--- src/rtl/ioblock_cfg_pkg.sv ---
// Shared types and constants for the I/O-block configuration chain loader.
// Word layout: [2:1] TSMUX, [0] DORREG.
package ioblock_cfg_pkg;

  typedef enum logic [1:0] {
    StIdle,
    StFetch,
    StShift,
    StUpdate
  } cfg_state_e;

  localparam int unsigned CFG_W_DEF  = 3;

  localparam int unsigned TSMUX_MSB  = 2;
  localparam int unsigned TSMUX_LSB  = 1;
  localparam int unsigned DORREG_BIT = 0;

  // TSMUX: 00 high-Z, 01 TS-gated drive, 1x always drive
  localparam logic [1:0] TSMUX_HIZ    = 2'b00;
  localparam logic [1:0] TSMUX_TSGATE = 2'b01;
  localparam logic [1:0] TSMUX_DRIVE  = 2'b10;

endpackage

--- src/rtl/ioblock_cfg_ctrl_if.sv ---
// Host handshake and chain-side signals of the configuration loader.
interface ioblock_cfg_ctrl_if #(
  parameter int unsigned CFG_W = ioblock_cfg_pkg::CFG_W_DEF
);
  logic             START;
  logic             ABORT;
  logic [CFG_W-1:0] CFG_DATA;
  logic             CFG_VALID;
  logic             CFG_READY;
  logic             CFG_SOUT;
  logic             CFG_SEN;
  logic             CFG_UPD;
  logic             BUSY;
  logic             DONE;
  logic             ERR;

  modport master (
    output START, ABORT, CFG_DATA, CFG_VALID,
    input  CFG_READY, CFG_SOUT, CFG_SEN, CFG_UPD, BUSY, DONE, ERR
  );

  modport slave (
    input  START, ABORT, CFG_DATA, CFG_VALID,
    output CFG_READY, CFG_SOUT, CFG_SEN, CFG_UPD, BUSY, DONE, ERR
  );
endinterface

--- src/rtl/ioblock_cfg_shifter.sv ---
// Parallel-load, MSB-first shift register with a down-counting bit index.
// o_last_bit is high while the final bit of the word is on o_sout.
module ioblock_cfg_shifter #(
  parameter int unsigned CFG_W = 3
) (
  input  logic             IOCLK,
  input  logic             RST_N,
  input  logic             i_load,
  input  logic             i_shift,
  input  logic [CFG_W-1:0] i_data,
  output logic             o_sout,
  output logic             o_last_bit
);
  localparam int unsigned     BitW    = (CFG_W > 1) ? $clog2(CFG_W) : 1;
  localparam logic [BitW-1:0] LastIdx = BitW'(CFG_W - 1);

  logic [CFG_W-1:0] r_shreg;
  logic [BitW-1:0]  r_bit_cnt;

  always_ff @(posedge IOCLK or negedge RST_N) begin
    if (!RST_N) begin
      r_shreg   <= '0;
      r_bit_cnt <= '0;
    end else if (i_load) begin
      r_shreg   <= i_data;
      r_bit_cnt <= LastIdx;
    end else if (i_shift) begin
      r_shreg <= r_shreg << 1;
      if (r_bit_cnt != '0) begin
        r_bit_cnt <= r_bit_cnt - 1'b1;
      end
    end
  end

  assign o_sout     = r_shreg[CFG_W-1];
  assign o_last_bit = (r_bit_cnt == '0);

endmodule

--- src/rtl/ioblock_cfg_ctrl.sv ---
// Serial configuration loader: fetches one word per I/O block, shifts it onto
// the chain MSB-first and strobes a global update once all blocks are loaded.
module ioblock_cfg_ctrl
  import ioblock_cfg_pkg::*;
#(
  parameter int unsigned NUM_IOB = 32,
  parameter int unsigned CFG_W   = CFG_W_DEF
) (
  input logic               IOCLK,
  input logic               RST_N,
  ioblock_cfg_ctrl_if.slave bus
);
  localparam int unsigned      CNT_W    = (NUM_IOB > 1) ? $clog2(NUM_IOB) : 1;
  localparam logic [CNT_W-1:0] LastWord = CNT_W'(NUM_IOB - 1);

  cfg_state_e       r_state, w_state_next;
  logic [CNT_W-1:0] r_word_cnt, w_word_cnt_next;
  logic             r_err, w_err_next;
  logic             w_load, w_shift, w_sout, w_last_bit;

  ioblock_cfg_shifter #(
    .CFG_W (CFG_W)
  ) u_shifter (
    .IOCLK      (IOCLK),
    .RST_N      (RST_N),
    .i_load     (w_load),
    .i_shift    (w_shift),
    .i_data     (bus.CFG_DATA),
    .o_sout     (w_sout),
    .o_last_bit (w_last_bit)
  );

  always_ff @(posedge IOCLK or negedge RST_N) begin
    if (!RST_N) begin
      r_state    <= StIdle;
      r_word_cnt <= '0;
      r_err      <= 1'b0;
    end else begin
      r_state    <= w_state_next;
      r_word_cnt <= w_word_cnt_next;
      r_err      <= w_err_next;
    end
  end

  always_comb begin
    w_state_next    = r_state;
    w_word_cnt_next = r_word_cnt;
    w_err_next      = r_err;
    w_load          = 1'b0;
    w_shift         = 1'b0;
    // Abort beats any handshake; a word offered in the same cycle is dropped.
    if (r_state != StIdle && bus.ABORT) begin
      w_state_next = StIdle;
      w_err_next   = 1'b1;
    end else begin
      unique case (r_state)
        StIdle: begin
          if (bus.START) begin
            w_state_next    = StFetch;
            w_word_cnt_next = '0;
            w_err_next      = 1'b0;
          end
        end
        StFetch: begin
          if (bus.CFG_VALID) begin
            w_load       = 1'b1;
            w_state_next = StShift;
          end
        end
        StShift: begin
          w_shift = 1'b1;
          if (w_last_bit) begin
            if (r_word_cnt == LastWord) begin
              w_state_next = StUpdate;
            end else begin
              w_word_cnt_next = r_word_cnt + 1'b1;
              w_state_next    = StFetch;
            end
          end
        end
        StUpdate: begin
          w_state_next = StIdle;
        end
        default: begin
          w_state_next = StIdle;
        end
      endcase
    end
  end

  assign bus.CFG_READY = (r_state == StFetch);
  assign bus.CFG_SEN   = (r_state == StShift);
  assign bus.CFG_SOUT  = (r_state == StShift) & w_sout;
  assign bus.CFG_UPD   = (r_state == StUpdate);
  assign bus.DONE      = (r_state == StUpdate);
  assign bus.BUSY      = (r_state != StIdle);
  assign bus.ERR       = r_err;

endmodule

--- src/flat_wrapper.sv ---
// flat-port wrapper written by rule: the top's interface ports become plain ports
module ioblock_cfg_ctrl_flat import ioblock_cfg_pkg::*;
#(
  parameter int unsigned NUM_IOB = 32,
  parameter int unsigned CFG_W   = CFG_W_DEF
)
  (IOCLK, RST_N, bus_START, bus_ABORT, bus_CFG_DATA, bus_CFG_VALID, bus_CFG_READY, bus_CFG_SOUT, bus_CFG_SEN, bus_CFG_UPD, bus_BUSY, bus_DONE, bus_ERR);
  ioblock_cfg_ctrl_if #(.CFG_W(CFG_W)) bus_i ();
  input logic IOCLK;
  input logic RST_N;
  input wire logic [$bits(bus_i.START)-1:0] bus_START;
  input wire logic [$bits(bus_i.ABORT)-1:0] bus_ABORT;
  input wire logic [$bits(bus_i.CFG_DATA)-1:0] bus_CFG_DATA;
  input wire logic [$bits(bus_i.CFG_VALID)-1:0] bus_CFG_VALID;
  output wire logic [$bits(bus_i.CFG_READY)-1:0] bus_CFG_READY;
  output wire logic [$bits(bus_i.CFG_SOUT)-1:0] bus_CFG_SOUT;
  output wire logic [$bits(bus_i.CFG_SEN)-1:0] bus_CFG_SEN;
  output wire logic [$bits(bus_i.CFG_UPD)-1:0] bus_CFG_UPD;
  output wire logic [$bits(bus_i.BUSY)-1:0] bus_BUSY;
  output wire logic [$bits(bus_i.DONE)-1:0] bus_DONE;
  output wire logic [$bits(bus_i.ERR)-1:0] bus_ERR;
  assign bus_i.START = bus_START;
  assign bus_i.ABORT = bus_ABORT;
  assign bus_i.CFG_DATA = bus_CFG_DATA;
  assign bus_i.CFG_VALID = bus_CFG_VALID;
  assign bus_CFG_READY = bus_i.CFG_READY;
  assign bus_CFG_SOUT = bus_i.CFG_SOUT;
  assign bus_CFG_SEN = bus_i.CFG_SEN;
  assign bus_CFG_UPD = bus_i.CFG_UPD;
  assign bus_BUSY = bus_i.BUSY;
  assign bus_DONE = bus_i.DONE;
  assign bus_ERR = bus_i.ERR;
  ioblock_cfg_ctrl #(.NUM_IOB(NUM_IOB), .CFG_W(CFG_W)) u_core (.IOCLK(IOCLK), .RST_N(RST_N), .bus(bus_i));
endmodule
--- config.mk ---
export PLATFORM = asap7
export DESIGN_NAME = ioblock_cfg_ctrl_flat
export DESIGN_NICKNAME = d
export VERILOG_FILES = /design/src/rtl/ioblock_cfg_pkg.sv /design/src/rtl/ioblock_cfg_ctrl_if.sv /design/src/rtl/ioblock_cfg_shifter.sv /design/src/rtl/ioblock_cfg_ctrl.sv /design/src/flat_wrapper.sv
export SDC_FILE = /design/constraint.sdc
export NUM_CORES = 1
export LEC_CHECK = 0
export ABC_CLOCK_PERIOD_IN_PS = 580
export BUFFER_PORTS_ARGS = -buffer_cell BUFx2_ASAP7_75t_R
export CORE_MARGIN = 1
export CORE_UTILIZATION = 45
export CORNER = WC
export CTS_CLUSTER_DIAMETER = 20
export DETAILED_ROUTE_END_ITERATION = 12
export PLACE_DENSITY = 0.69
export SYNTH_ARGS = -nofsm -noshare
export SYNTH_HDL_FRONTEND = slang
export SYNTH_SLANG_ARGS = --single-unit
--- constraint.sdc ---
# times in ps, capacitances in fF
create_clock -name IOCLK -period 580 [get_ports IOCLK]
set_input_delay 58 -clock IOCLK [delete_from_list [all_inputs] [get_ports IOCLK]]
set_output_delay 58 -clock IOCLK [all_outputs]
set_load 10 [all_outputs]
--- asap7_excerpts/config.mk ---
# Some lines of asap7/config.mk
# The design's config.mk overrides what is set with ?=.
export DONT_USE_CELLS          = *x1p*_ASAP7* *xp*_ASAP7*
export DONT_USE_CELLS          += SDF* ICG*
export IO_PLACER_H             ?= M4
export IO_PLACER_V             ?= M5
export PLACE_DENSITY ?= 0.60
export MIN_ROUTING_LAYER       ?= M2
export MIN_CLK_ROUTING_LAYER   ?= M4
export MAX_ROUTING_LAYER       ?= M7
--- asap7_excerpts/tech.lef ---
# Some lines of asap7/lef/asap7_tech_1x_201209.lef
LAYER M2
  TYPE ROUTING ;
  DIRECTION HORIZONTAL ;
  WIDTH 0.018 ;
  PITCH 0.045 0.036 ;
END M2
LAYER M3
  TYPE ROUTING ;
  DIRECTION VERTICAL ;
  PITCH 0.036 ;
  WIDTH 0.018 ;
END M3
LAYER M4
  TYPE ROUTING ;
  DIRECTION HORIZONTAL ;
  PITCH 0.048 ;
  WIDTH 0.024 ;
END M4
LAYER M5
  TYPE ROUTING ;
  DIRECTION VERTICAL ;
  PITCH 0.048 ;
  WIDTH 0.024 ;
END M5
LAYER M6
  TYPE ROUTING ;
  DIRECTION HORIZONTAL ;
  PITCH 0.064 ;
  WIDTH 0.032 ;
END M6
LAYER M7
  TYPE ROUTING ;
  DIRECTION VERTICAL ;
  PITCH 0.064 ;
  WIDTH 0.032 ;
  TYPE ROUTING ;
  DIRECTION VERTICAL ;
END M7
# Some lines of asap7/lef/asap7sc7p5t_28_R_1x_220121a.lef
SITE asap7sc7p5t
  CLASS CORE ;
  SIZE 0.054 BY 0.270 ;
END asap7sc7p5t
--- asap7_excerpts/setRC.tcl ---
# Some lines of asap7/setRC.tcl
# Resistance in kohm and capacitance in fF, per um of wire. Final timing uses extracted values instead.
set_layer_rc -layer M2 -resistance 4.62311E-02 -capacitance 1.84542E-01
set_layer_rc -layer M3 -resistance 3.63251E-02 -capacitance 1.53955E-01
set_layer_rc -layer M4 -resistance 2.03083E-02 -capacitance 1.89434E-01
set_layer_rc -layer M5 -resistance 1.93005E-02 -capacitance 1.71593E-01
set_layer_rc -layer M6 -resistance 1.18619E-02 -capacitance 1.76146E-01
set_layer_rc -layer M7 -resistance 1.25311E-02 -capacitance 1.47030E-01
set_wire_rc -signal -resistance 3.23151E-02 -capacitance 1.73323E-01
set_wire_rc -clock -resistance 5.13971E-02 -capacitance 1.44549E-01
--- asap7_excerpts/cells.lib ---
/* Excerpt of the cell library that the flow read, with its values unchanged. It holds, for a
   selection of cell families, the type with the most instances after synthesis. It also covers part
   of the worst setup path after layout. Some of that path's arcs have their delay table, in full.
   All files have the units and conditions of the first. Other cells, attributes and tables are
   omitted. */
/* asap7/lib/NLDM/asap7sc7p5t_AO_RVT_SS_nldm_211120.lib.gz */
library (asap7sc7p5t_AO_RVT_SS_nldm_211120) {
  delay_model : table_lookup;
  capacitive_load_unit (1,ff);
  leakage_power_unit : "1pW";
  time_unit : "1ps";
  voltage_unit : "1V";
  nom_temperature : 100;
  nom_voltage : 0.63;
  operating_conditions (PVT_0P63V_100C) {
    process : 1;
    temperature : 100;
    voltage : 0.63;
  }
  cell (AO32x1_ASAP7_75t_R) {
    area : 0.11664;
    leakage_power () {
      value : 1602.66;
    }
    pin (Y) {
      direction : output;
      function : "(A1 * A2 * A3) + (B1 * B2)";
    }
    pin (A1) {
      direction : input;
      capacitance : 0.466978;
    }
    pin (A2) {
      direction : input;
      capacitance : 0.382854;
    }
    pin (A3) {
      direction : input;
      capacitance : 0.431154;
    }
    pin (B1) {
      direction : input;
      capacitance : 0.415392;
    }
    pin (B2) {
      direction : input;
      capacitance : 0.373094;
    }
  }
}
/* asap7/lib/NLDM/asap7sc7p5t_INVBUF_RVT_SS_nldm_220122.lib.gz */
library (asap7sc7p5t_INVBUF_RVT_SS_nldm_211120) {
  lu_table_template (delay_template_7x7_x1) {
    variable_1 : input_net_transition;
    variable_2 : total_output_net_capacitance;
  }
  cell (BUFx2_ASAP7_75t_R) {
    area : 0.0729;
    pin (Y) {
      direction : output;
      function : "A";
      timing () {
        related_pin : "A";
        timing_sense : positive_unate;
        timing_type : combinational;
        cell_fall (delay_template_7x7_x1) {
          index_1 ("5, 10, 20, 40, 80, 160, 320");
          index_2 ("1.44, 2.88, 5.76, 11.52, 23.04, 46.08, 92.16");
          values ( \
            "27.6902, 32.3373, 40.2369, 54.6986, 82.7959, 138.678, 250.223", \
            "29.3422, 33.9744, 41.8852, 56.3616, 84.4575, 140.361, 251.908", \
            "32.9584, 37.607, 45.5072, 60.0092, 88.1342, 144.035, 255.588", \
            "39.9892, 44.6455, 52.5143, 66.8659, 94.9252, 150.788, 262.339", \
            "51.0861, 56.051, 64.2226, 78.8034, 106.827, 162.144, 273.686", \
            "65.5947, 71.0918, 79.6918, 94.6481, 122.853, 178.479, 288.892", \
            "84.2326, 90.3932, 99.7744, 115.247, 143.56, 199.475, 310.949" \
          );
        }
      }
    }
    pin (A) {
      direction : input;
      capacitance : 0.5065;
    }
  }
  cell (INVx1_ASAP7_75t_R) {
    area : 0.04374;
    leakage_power () {
      value : 707.158;
    }
    pin (Y) {
      direction : output;
      function : "!A";
    }
    pin (A) {
      direction : input;
      capacitance : 0.578766;
    }
  }
}
/* asap7/lib/NLDM/asap7sc7p5t_SEQ_RVT_SS_nldm_220123.lib */
library (asap7sc7p5t_SEQ_RVT_SS_nldm_220123) {
  lu_table_template (delay_template_7x7) {
    variable_1 : input_net_transition;
    variable_2 : total_output_net_capacitance;
  }
  cell (DFFASRHQNx1_ASAP7_75t_R) {
    area : 0.37908;
    leakage_power () {
      value : 4004.39;
    }
    pin (QN) {
      direction : output;
      function : "IQN";
      timing () {
        related_pin : "CLK";
        timing_sense : non_unate;
        timing_type : rising_edge;
        cell_rise (delay_template_7x7) {
          index_1 ("5, 10, 20, 40, 80, 160, 320");
          index_2 ("0.72, 1.44, 2.88, 5.76, 11.52, 23.04, 46.08");
          values ( \
            "75.4111, 83.5419, 97.0244, 119.339, 158.132, 232.379, 380.235", \
            "77.2531, 85.3986, 98.8772, 121.191, 159.987, 234.236, 382.081", \
            "80.9714, 89.1247, 102.605, 124.919, 163.711, 237.961, 385.814", \
            "87.9139, 96.0466, 109.524, 131.846, 170.7, 245.036, 392.446", \
            "98.813, 106.946, 120.426, 142.748, 181.592, 255.913, 403.476", \
            "114.235, 122.371, 135.837, 158.144, 196.988, 271.286, 418.959", \
            "135.732, 143.872, 157.338, 179.663, 218.5, 292.651, 440.443" \
          );
        }
      }
    }
    pin (CLK) {
      direction : input;
      capacitance : 0.433982;
    }
    pin (D) {
      direction : input;
      capacitance : 0.527811;
    }
    pin (RESETN) {
      direction : input;
      capacitance : 0.704025;
    }
    pin (SETN) {
      direction : input;
      capacitance : 1.02641;
    }
    ff (IQN,IQNN) {
      clear : "!SETN";
      clocked_on : "CLK";
      next_state : "!D";
      preset : "!RESETN";
    }
  }
}
/* asap7/lib/NLDM/asap7sc7p5t_SIMPLE_RVT_SS_nldm_211120.lib.gz */
library (asap7sc7p5t_SIMPLE_RVT_SS_nldm_211120) {
  cell (NAND2x1_ASAP7_75t_R) {
    area : 0.08748;
    leakage_power () {
      value : 1019.9;
    }
    pin (Y) {
      direction : output;
      function : "(!A) + (!B)";
    }
    pin (A) {
      direction : input;
      capacitance : 0.924899;
    }
    pin (B) {
      direction : input;
      capacitance : 0.924444;
    }
  }
  cell (NOR2x1_ASAP7_75t_R) {
    area : 0.08748;
    leakage_power () {
      value : 1352.53;
    }
    pin (Y) {
      direction : output;
      function : "(!A * !B)";
    }
    pin (A) {
      direction : input;
      capacitance : 0.940205;
    }
    pin (B) {
      direction : input;
      capacitance : 0.955654;
    }
  }
}
# After elaboration in Yosys (flattened, before gate mapping)
# Cells that the tools add are included.
[classes] n_addsub=2 n_eq_ne=10 mux=23 n_bitwise=2 reduce_logical=14
[ops] operator="$mux 2" n=8
[ops] operator="$mux 5" n=3
[ops] operator="$reduce_bool 2->1" n=7
[ops] operator="$pmux 5 s2" n=1
[ops] operator="$mux 1" n=8
[ops] operator="$pmux 2 s4" n=1
[ops] operator="$mux 3" n=2
[ops] operator="$ne 3x2->1 const B" n=2
[ops] operator="$add 5x1->5 const B" n=1
[ops] operator="$eq 5x5->1 const B" n=1
[ops] operator="$reduce_and 5->1" n=1
[ops] operator="$eq 2x2->1 const B" n=2
[ops] operator="$logic_not 2->1" n=2
[ops] operator="$ne 2x2->1 const B" n=2
[ops] operator="$reduce_and 2->1" n=2
[ops] operator="$ne 3x1->1 const B" n=1
[ops] operator="$reduce_and 3->1" n=1
[ops] operator="$eq 2x1->1 const B" n=1
[ops] operator="$ne 2x1->1 const B" n=1
[ops] operator="$sub 2x1->2 const B" n=1
[ops] operator="$and 1x1->1" n=1
[ops] operator="$logic_and 1x1->1" n=1
[ops] operator="$not 1->1" n=1
[word_totals] register_bits=13 input_bits=8 output_inout_bits=7 elab_cells=56

# Longest topological paths before layout
[logic_depth] depth_word=5 mapped_depth=7 mapped_depth_nobuf=5

# By module
# From an unflattened synthesis, not the netlist that was laid out.
[unflattened] cells_unflattened=82 hier_area_um2=11.052
[by_module_without_submodules] module="ioblock_cfg_ctrl" instances=1 cells_each=57 area_each_um2=7.407 seq_area_each_um2=3.033
[by_module_without_submodules] module="ioblock_cfg_shifter" instances=1 cells_each=25 area_each_um2=3.645 seq_area_each_um2=1.895

# Worst setup path before layout
# No wires, ideal clock.
[synth_path] path_kind="register to output" startpoint="reg u_core.r_state[0]" endpoint="out bus_DONE" t_arrival_ps=350.6 required_time_ps=522.0 path_slack_ps=171.4 stages_incl_launch_ff=4 n_path_buf=2 path_cell_list="DFFASRHQNx1 > BUFx2 > NOR2x1 > BUFx2"
[synth_via] elab_chain_len=1
[synth_lines] item="from (decl)" line_no="ioblock_cfg_ctrl.sv:16" rtl="cfg_state_e r_state, w_state_next;"
[synth_lines] item="from (signal assigned)" line_no="ioblock_cfg_ctrl.sv:35" rtl="r_state <= StIdle;"
[synth_lines] item="from (signal assigned)" line_no="ioblock_cfg_ctrl.sv:39" rtl="r_state <= w_state_next;"
[synth_lines] item="$eq 2x2->1"
[synth_lines] item="to (decl)" line_no="flat_wrapper.sv:20" rtl="output wire logic [$bits(bus_i.DONE)-1:0] bus_DONE;"
# No other way between the ends.

# Worst setup path after layout
[layout_path] startpoint="reg u_core.r_state[1]" endpoint="out bus_CFG_SEN"
[layout_via] elab_chain_len=1
[layout_lines] item="$eq 2x2->1" line_no="ioblock_cfg_ctrl.sv:92" rtl="assign bus.CFG_SEN = (r_state == StShift);"
[layout_lines] item="to (decl)" line_no="flat_wrapper.sv:17" rtl="output wire logic [$bits(bus_i.CFG_SEN)-1:0] bus_CFG_SEN;"
# No other way between the ends.

# Cells and area after synthesis, for the excerpt's cell types
[synth_cells_by_type] cell="INVx1" n=15 area_um2=0.656
[synth_cells_by_type] cell="DFFASRHQNx1" n=13 area_um2=4.928
[synth_cells_by_type] cell="AO32x1" n=5 area_um2=0.583
[synth_cells_by_type] cell="NAND2x1" n=5 area_um2=0.437
[synth_cells_by_type] cell="NOR2x1" n=5 area_um2=0.437
[synth_cells_by_type] cell="BUFx2" n=5 area_um2=0.364
[synth_cells_by_type] cell="types not in the excerpt (21)" n=35 area_um2=3.937
[synth_cells_by_type] cell="all cells" n=83 area_um2=11.343

# Cell delays on the worst setup path of the routed design
# Extracted parasitics: loads include the wires, and delays are computed at the effective capacitance, not at the whole load.
[layout_launch] path_kind="register to output" launch_clk_at_ps=60.4
[layout_path_arcs] cell="DFFASRHQNx1" pins="CLK to QN" edge_in_out="rise to rise" wire_delay_in_ps=0.0 input_transition_ps=35.0 fanout=9 load_cap_fF=6.21 cell_delay_ps=133.0 t_out_ps=193.4
[layout_path_arcs] cell="INVx1" pins="A to Y" edge_in_out="rise to fall" wire_delay_in_ps=0.4 input_transition_ps=109.4 fanout=4 load_cap_fF=2.55 cell_delay_ps=46.7 t_out_ps=240.5
[layout_path_arcs] cell="NAND2x1" pins="B to Y" edge_in_out="fall to rise" wire_delay_in_ps=0.1 input_transition_ps=51.9 fanout=6 load_cap_fF=4.79 cell_delay_ps=55.6 t_out_ps=296.3
[layout_path_arcs] cell="INVx1" pins="A to Y" edge_in_out="rise to fall" wire_delay_in_ps=0.3 input_transition_ps=92.3 fanout=3 load_cap_fF=1.71 cell_delay_ps=36.3 t_out_ps=332.9
[layout_path_arcs] cell="BUFx2" pins="A to Y" edge_in_out="fall to fall" wire_delay_in_ps=0.1 input_transition_ps=39.5 fanout=1 load_cap_fF=10.09 cell_delay_ps=62.7 t_out_ps=395.7
[layout_path_end] t_arrival_ps=396.5 required_time_ps=522.0 path_slack_ps=125.5

==> flow_metrics.py <==
metrics = {
    "route": {
        "route.antenna.remaining_nets": 0,
        "first_iter_violations": 26,
        "wl_m4_um": 16,
        "drc": 0,
        "dr.pass1.iters": 3,
        "vias_per_cell": 5.685,
        "totalWireLength_um": 188,
        "wl_m2_um": 75,
        "wl_per_cell_um": 1.315,
        "routed-via-count": 813,
        "wl_m3_um": 86,
    },
    "cts": {
        "clock_sinks": 13,
        "clk_path_buf_depth": 2,
        "tritoncts": "done",
        "cts_inserted_buffers": 3,
        "clk_pin_slew_ps": 35,
        "worstSkewPairLatency_ps": 61,
        "cts_root_buf": "BUFx2",
        "post_cts_resized": 0,
        "cts_max_level": 1,
    },
    "synth": {
        "yosys_register_bits": 13,
        "syn_area_um2": 11.34,
        "synth_cell_types": 27,
        "syn_inst": 83,
        "synthArstFlopShare_pct": 100.0,
        "yosysSeqAreaShare_pct": 43.44,
        "avgSynthCellArea_um2": 0.1367,
        "ys_warn_count": 1,
        "ys.flop_type": "DFFASRHQNx1",
    },
    "finish": {
        "stdcell_area_um2": 13.75,
        "mostFrequentLayoutCells": "BUFx2 (20), INVx1 (15), DFFASRHQNx1 (13), TIEHIx1 (13)",
        "final_nets": 116,
        "diodes": 0,
        "multiInputGateArea_um2": 5.088,
        "finalNonFillerCells": 143,
        "fill_cells": 132,
        "drive_gt1_share_pct": 27.10,
        "final_util_pct": 56.94,
        "syn_to_final_growth_pct": 21.21,
        "final_common_cell": "BUFx2",
        "seqCellArea_um2": 4.928,
    },
    "sta": {
        "hold_viol_final": 0,
        "finalCriticalPeriod_ps": 454.5,
        "rsz0062_at_grt": "no",
        "setup_viol": 0,
        "max_freq_mhz": 2200,
        "period_share_pct": 78.36,
        "setup_tns_ps": 0,
        "final_max_slew_viol_count": 0,
        "relSlewSlack_pct": 65.83,
        "clock_skew_ps": 4.074,
        "worst-slew-pin-transition_ps": 109.4,
    },
    "placement": {
        "port_buffers": 14,
        "placed_cell_area_um2": 13.38,
        "dp_hpwl_um": 152,
        "globalplace.congestion": 0.4580,
        "post-place-cells": 138,
    },
    "floorplan": {
        "ios": 15,
        "dieHeight_um": 7.020,
        "row_count": 18,
        "core_region_area_um2": 24.14,
        "die_w_um": 7.020,
        "die-area_um2": 49.28,
        "initial_utilization_pct": 46.98,
    },
    "global_routing": {
        "grt_pass1_wl_um": 327,
        "grt.overflow.total": 0,
        "grt_max_degree": 14,
        "gr-usage-all-layers_pct": 5.235,
        "grt_pass1_vias": 779,
    },
    "setup_path": {
        "critPathCaptureType": "output port",
        "crit_family": "buffers and inverters",
        "crit_type": "reg -> out",
        "crit_fanout": 9,
        "crit_top_cell": "INVx1",
        "crit_buf_inv": 3,
        "timing.rr.start": "u_core.r_word_cnt[0]",
        "cpMaxStageDelayCell": "DFFASRHQNx1",
        "crit_chain": "INVx1 > NAND2x1 > INVx1 > BUFx2",
        "arrival_ps": 396,
        "crit_path_start": "u_core.r_state[1]",
        "worstPathRequired_ps": 522,
        "slowest_delay_ps": 133,
        "startpoint_type": "register",
    },
    "run_status": {
        "status": "finished clean",
    },
    "power": {
        "p_leak_nw": 120.4,
        "finalPower_mw": 0.06421,
        "p_per_area_nw_per_um2": 4670,
        "ir_drop_mv": 1.992,
    },
    "min_path": {
        "hp-class": "in -> async",
    },
    "job": {
        "max_cap_viol_count": 0,
    },
}
[final timing paths]
kind / end / slack, ps / depth (start not counted)
worst max-delay path: bus_CFG_SEN / 126 / 4
worst min-delay path: u_core.r_word_cnt[3] / 19 / 2
min in group IOCLK: u_core.u_shifter.r_shreg[0] / 19 / 3
worst max register to register: u_core.r_word_cnt[1] / 186 / 4
max in group asynchronous: u_core.u_shifter.r_shreg[2] / 533 / 2
worst min register to register: u_core.u_shifter.r_shreg[0] / 83 / 1
[per-layer routing]
layer,up-vias,share of wire (%),global-route usage (%)
M4,13,8.5,2.022
M2,441,40,11.62
M3,41,46,9.313
M1,318,-,-
M7,-,0,0
M6,0,0,0
M5,0,5.3,3.101
[cells in the mapped netlist (2+ instances only)]
library cell	instances	area share [%]
NOR2x1	5	3.9
AO32x1	5	5.1
NAND3x1	2	2.8
DFFASRHQNx1	13	43
OAI22x1	3	3.9
OA22x2	2	2.6
AND3x1	3	2.3
NAND2x1	5	3.9
OAI21x1	3	3.1
BUFx2	5	3.2
BUFx3	3	2.3
OR3x1	2	1.5
OR2x2	2	1.5
OA21x2	2	1.8
INVx1	15	5.8
AO21x1	2	1.5
[flip-flops by register name, indices dropped and copies added, names as in the netlist]
name	flops
u_core.r_word_cnt	5
u_core.u_shifter.r_shreg	3
u_core.bus.ERR	1
u_core.r_state	2
u_core.u_shifter.r_bit_cnt	2
[worst reg2reg max path, stage delays in order, from the launching register on]
cell and delay [ps]:
DFFASRHQNx1 116, OR3x1 61, OR5x2 107, NAND3x1 38, AO32x1 48
[metrics by stage]
stage / setup WS [ps] / hold WS, ps
after global placement: 186.2 / 72.50
final: 125.5 / 18.88
after detailed placement: 187.6 / 72.83
after floorplan: 171.4 / 29.75
after global routing: 103.2 / 15.26
after CTS: 123.8 / 17.47
[report_power, final]
part / internal, mW / switching (mW) / total, mW / leakage, nW
clock: 0.00543 / 0.00642 / 0.0119 / 3.77
sequential: 0.0232 / 0.00553 / 0.0287 / 27.5
combinational: 0.00808 / 0.0155 / 0.0236 / 89.1
[repair_timing]
item                                    4_1_cts  5_1_grt
setup buffers                                 0        0
hold buffers                                  1        0
endpoints found under the hold margin        13        0
endpoints found under the setup margin        0        0
[kinds of logic (layout without fill, tap and decap cells)]
family          after synthesis  in the layout  synth area share, %
simple gates                 25             25                21.85
buf+inv                      23             35                11.31
compound gates               21             21                23.01
flops                        13             13                43.44
other cells                   1             13               0.3856
[cell type report]
type / count / area share, %
flip-flops and latches: 13 / 35.84
clock buffers: 4 / 2.121
multi-input cells: 46 / 37.01
repair buffers: 16 / 8.484
inverters: 15 / 4.772
tie cells: 13 / 4.136
well taps: 36 / 7.635
(Power assumes the default switching activity.)
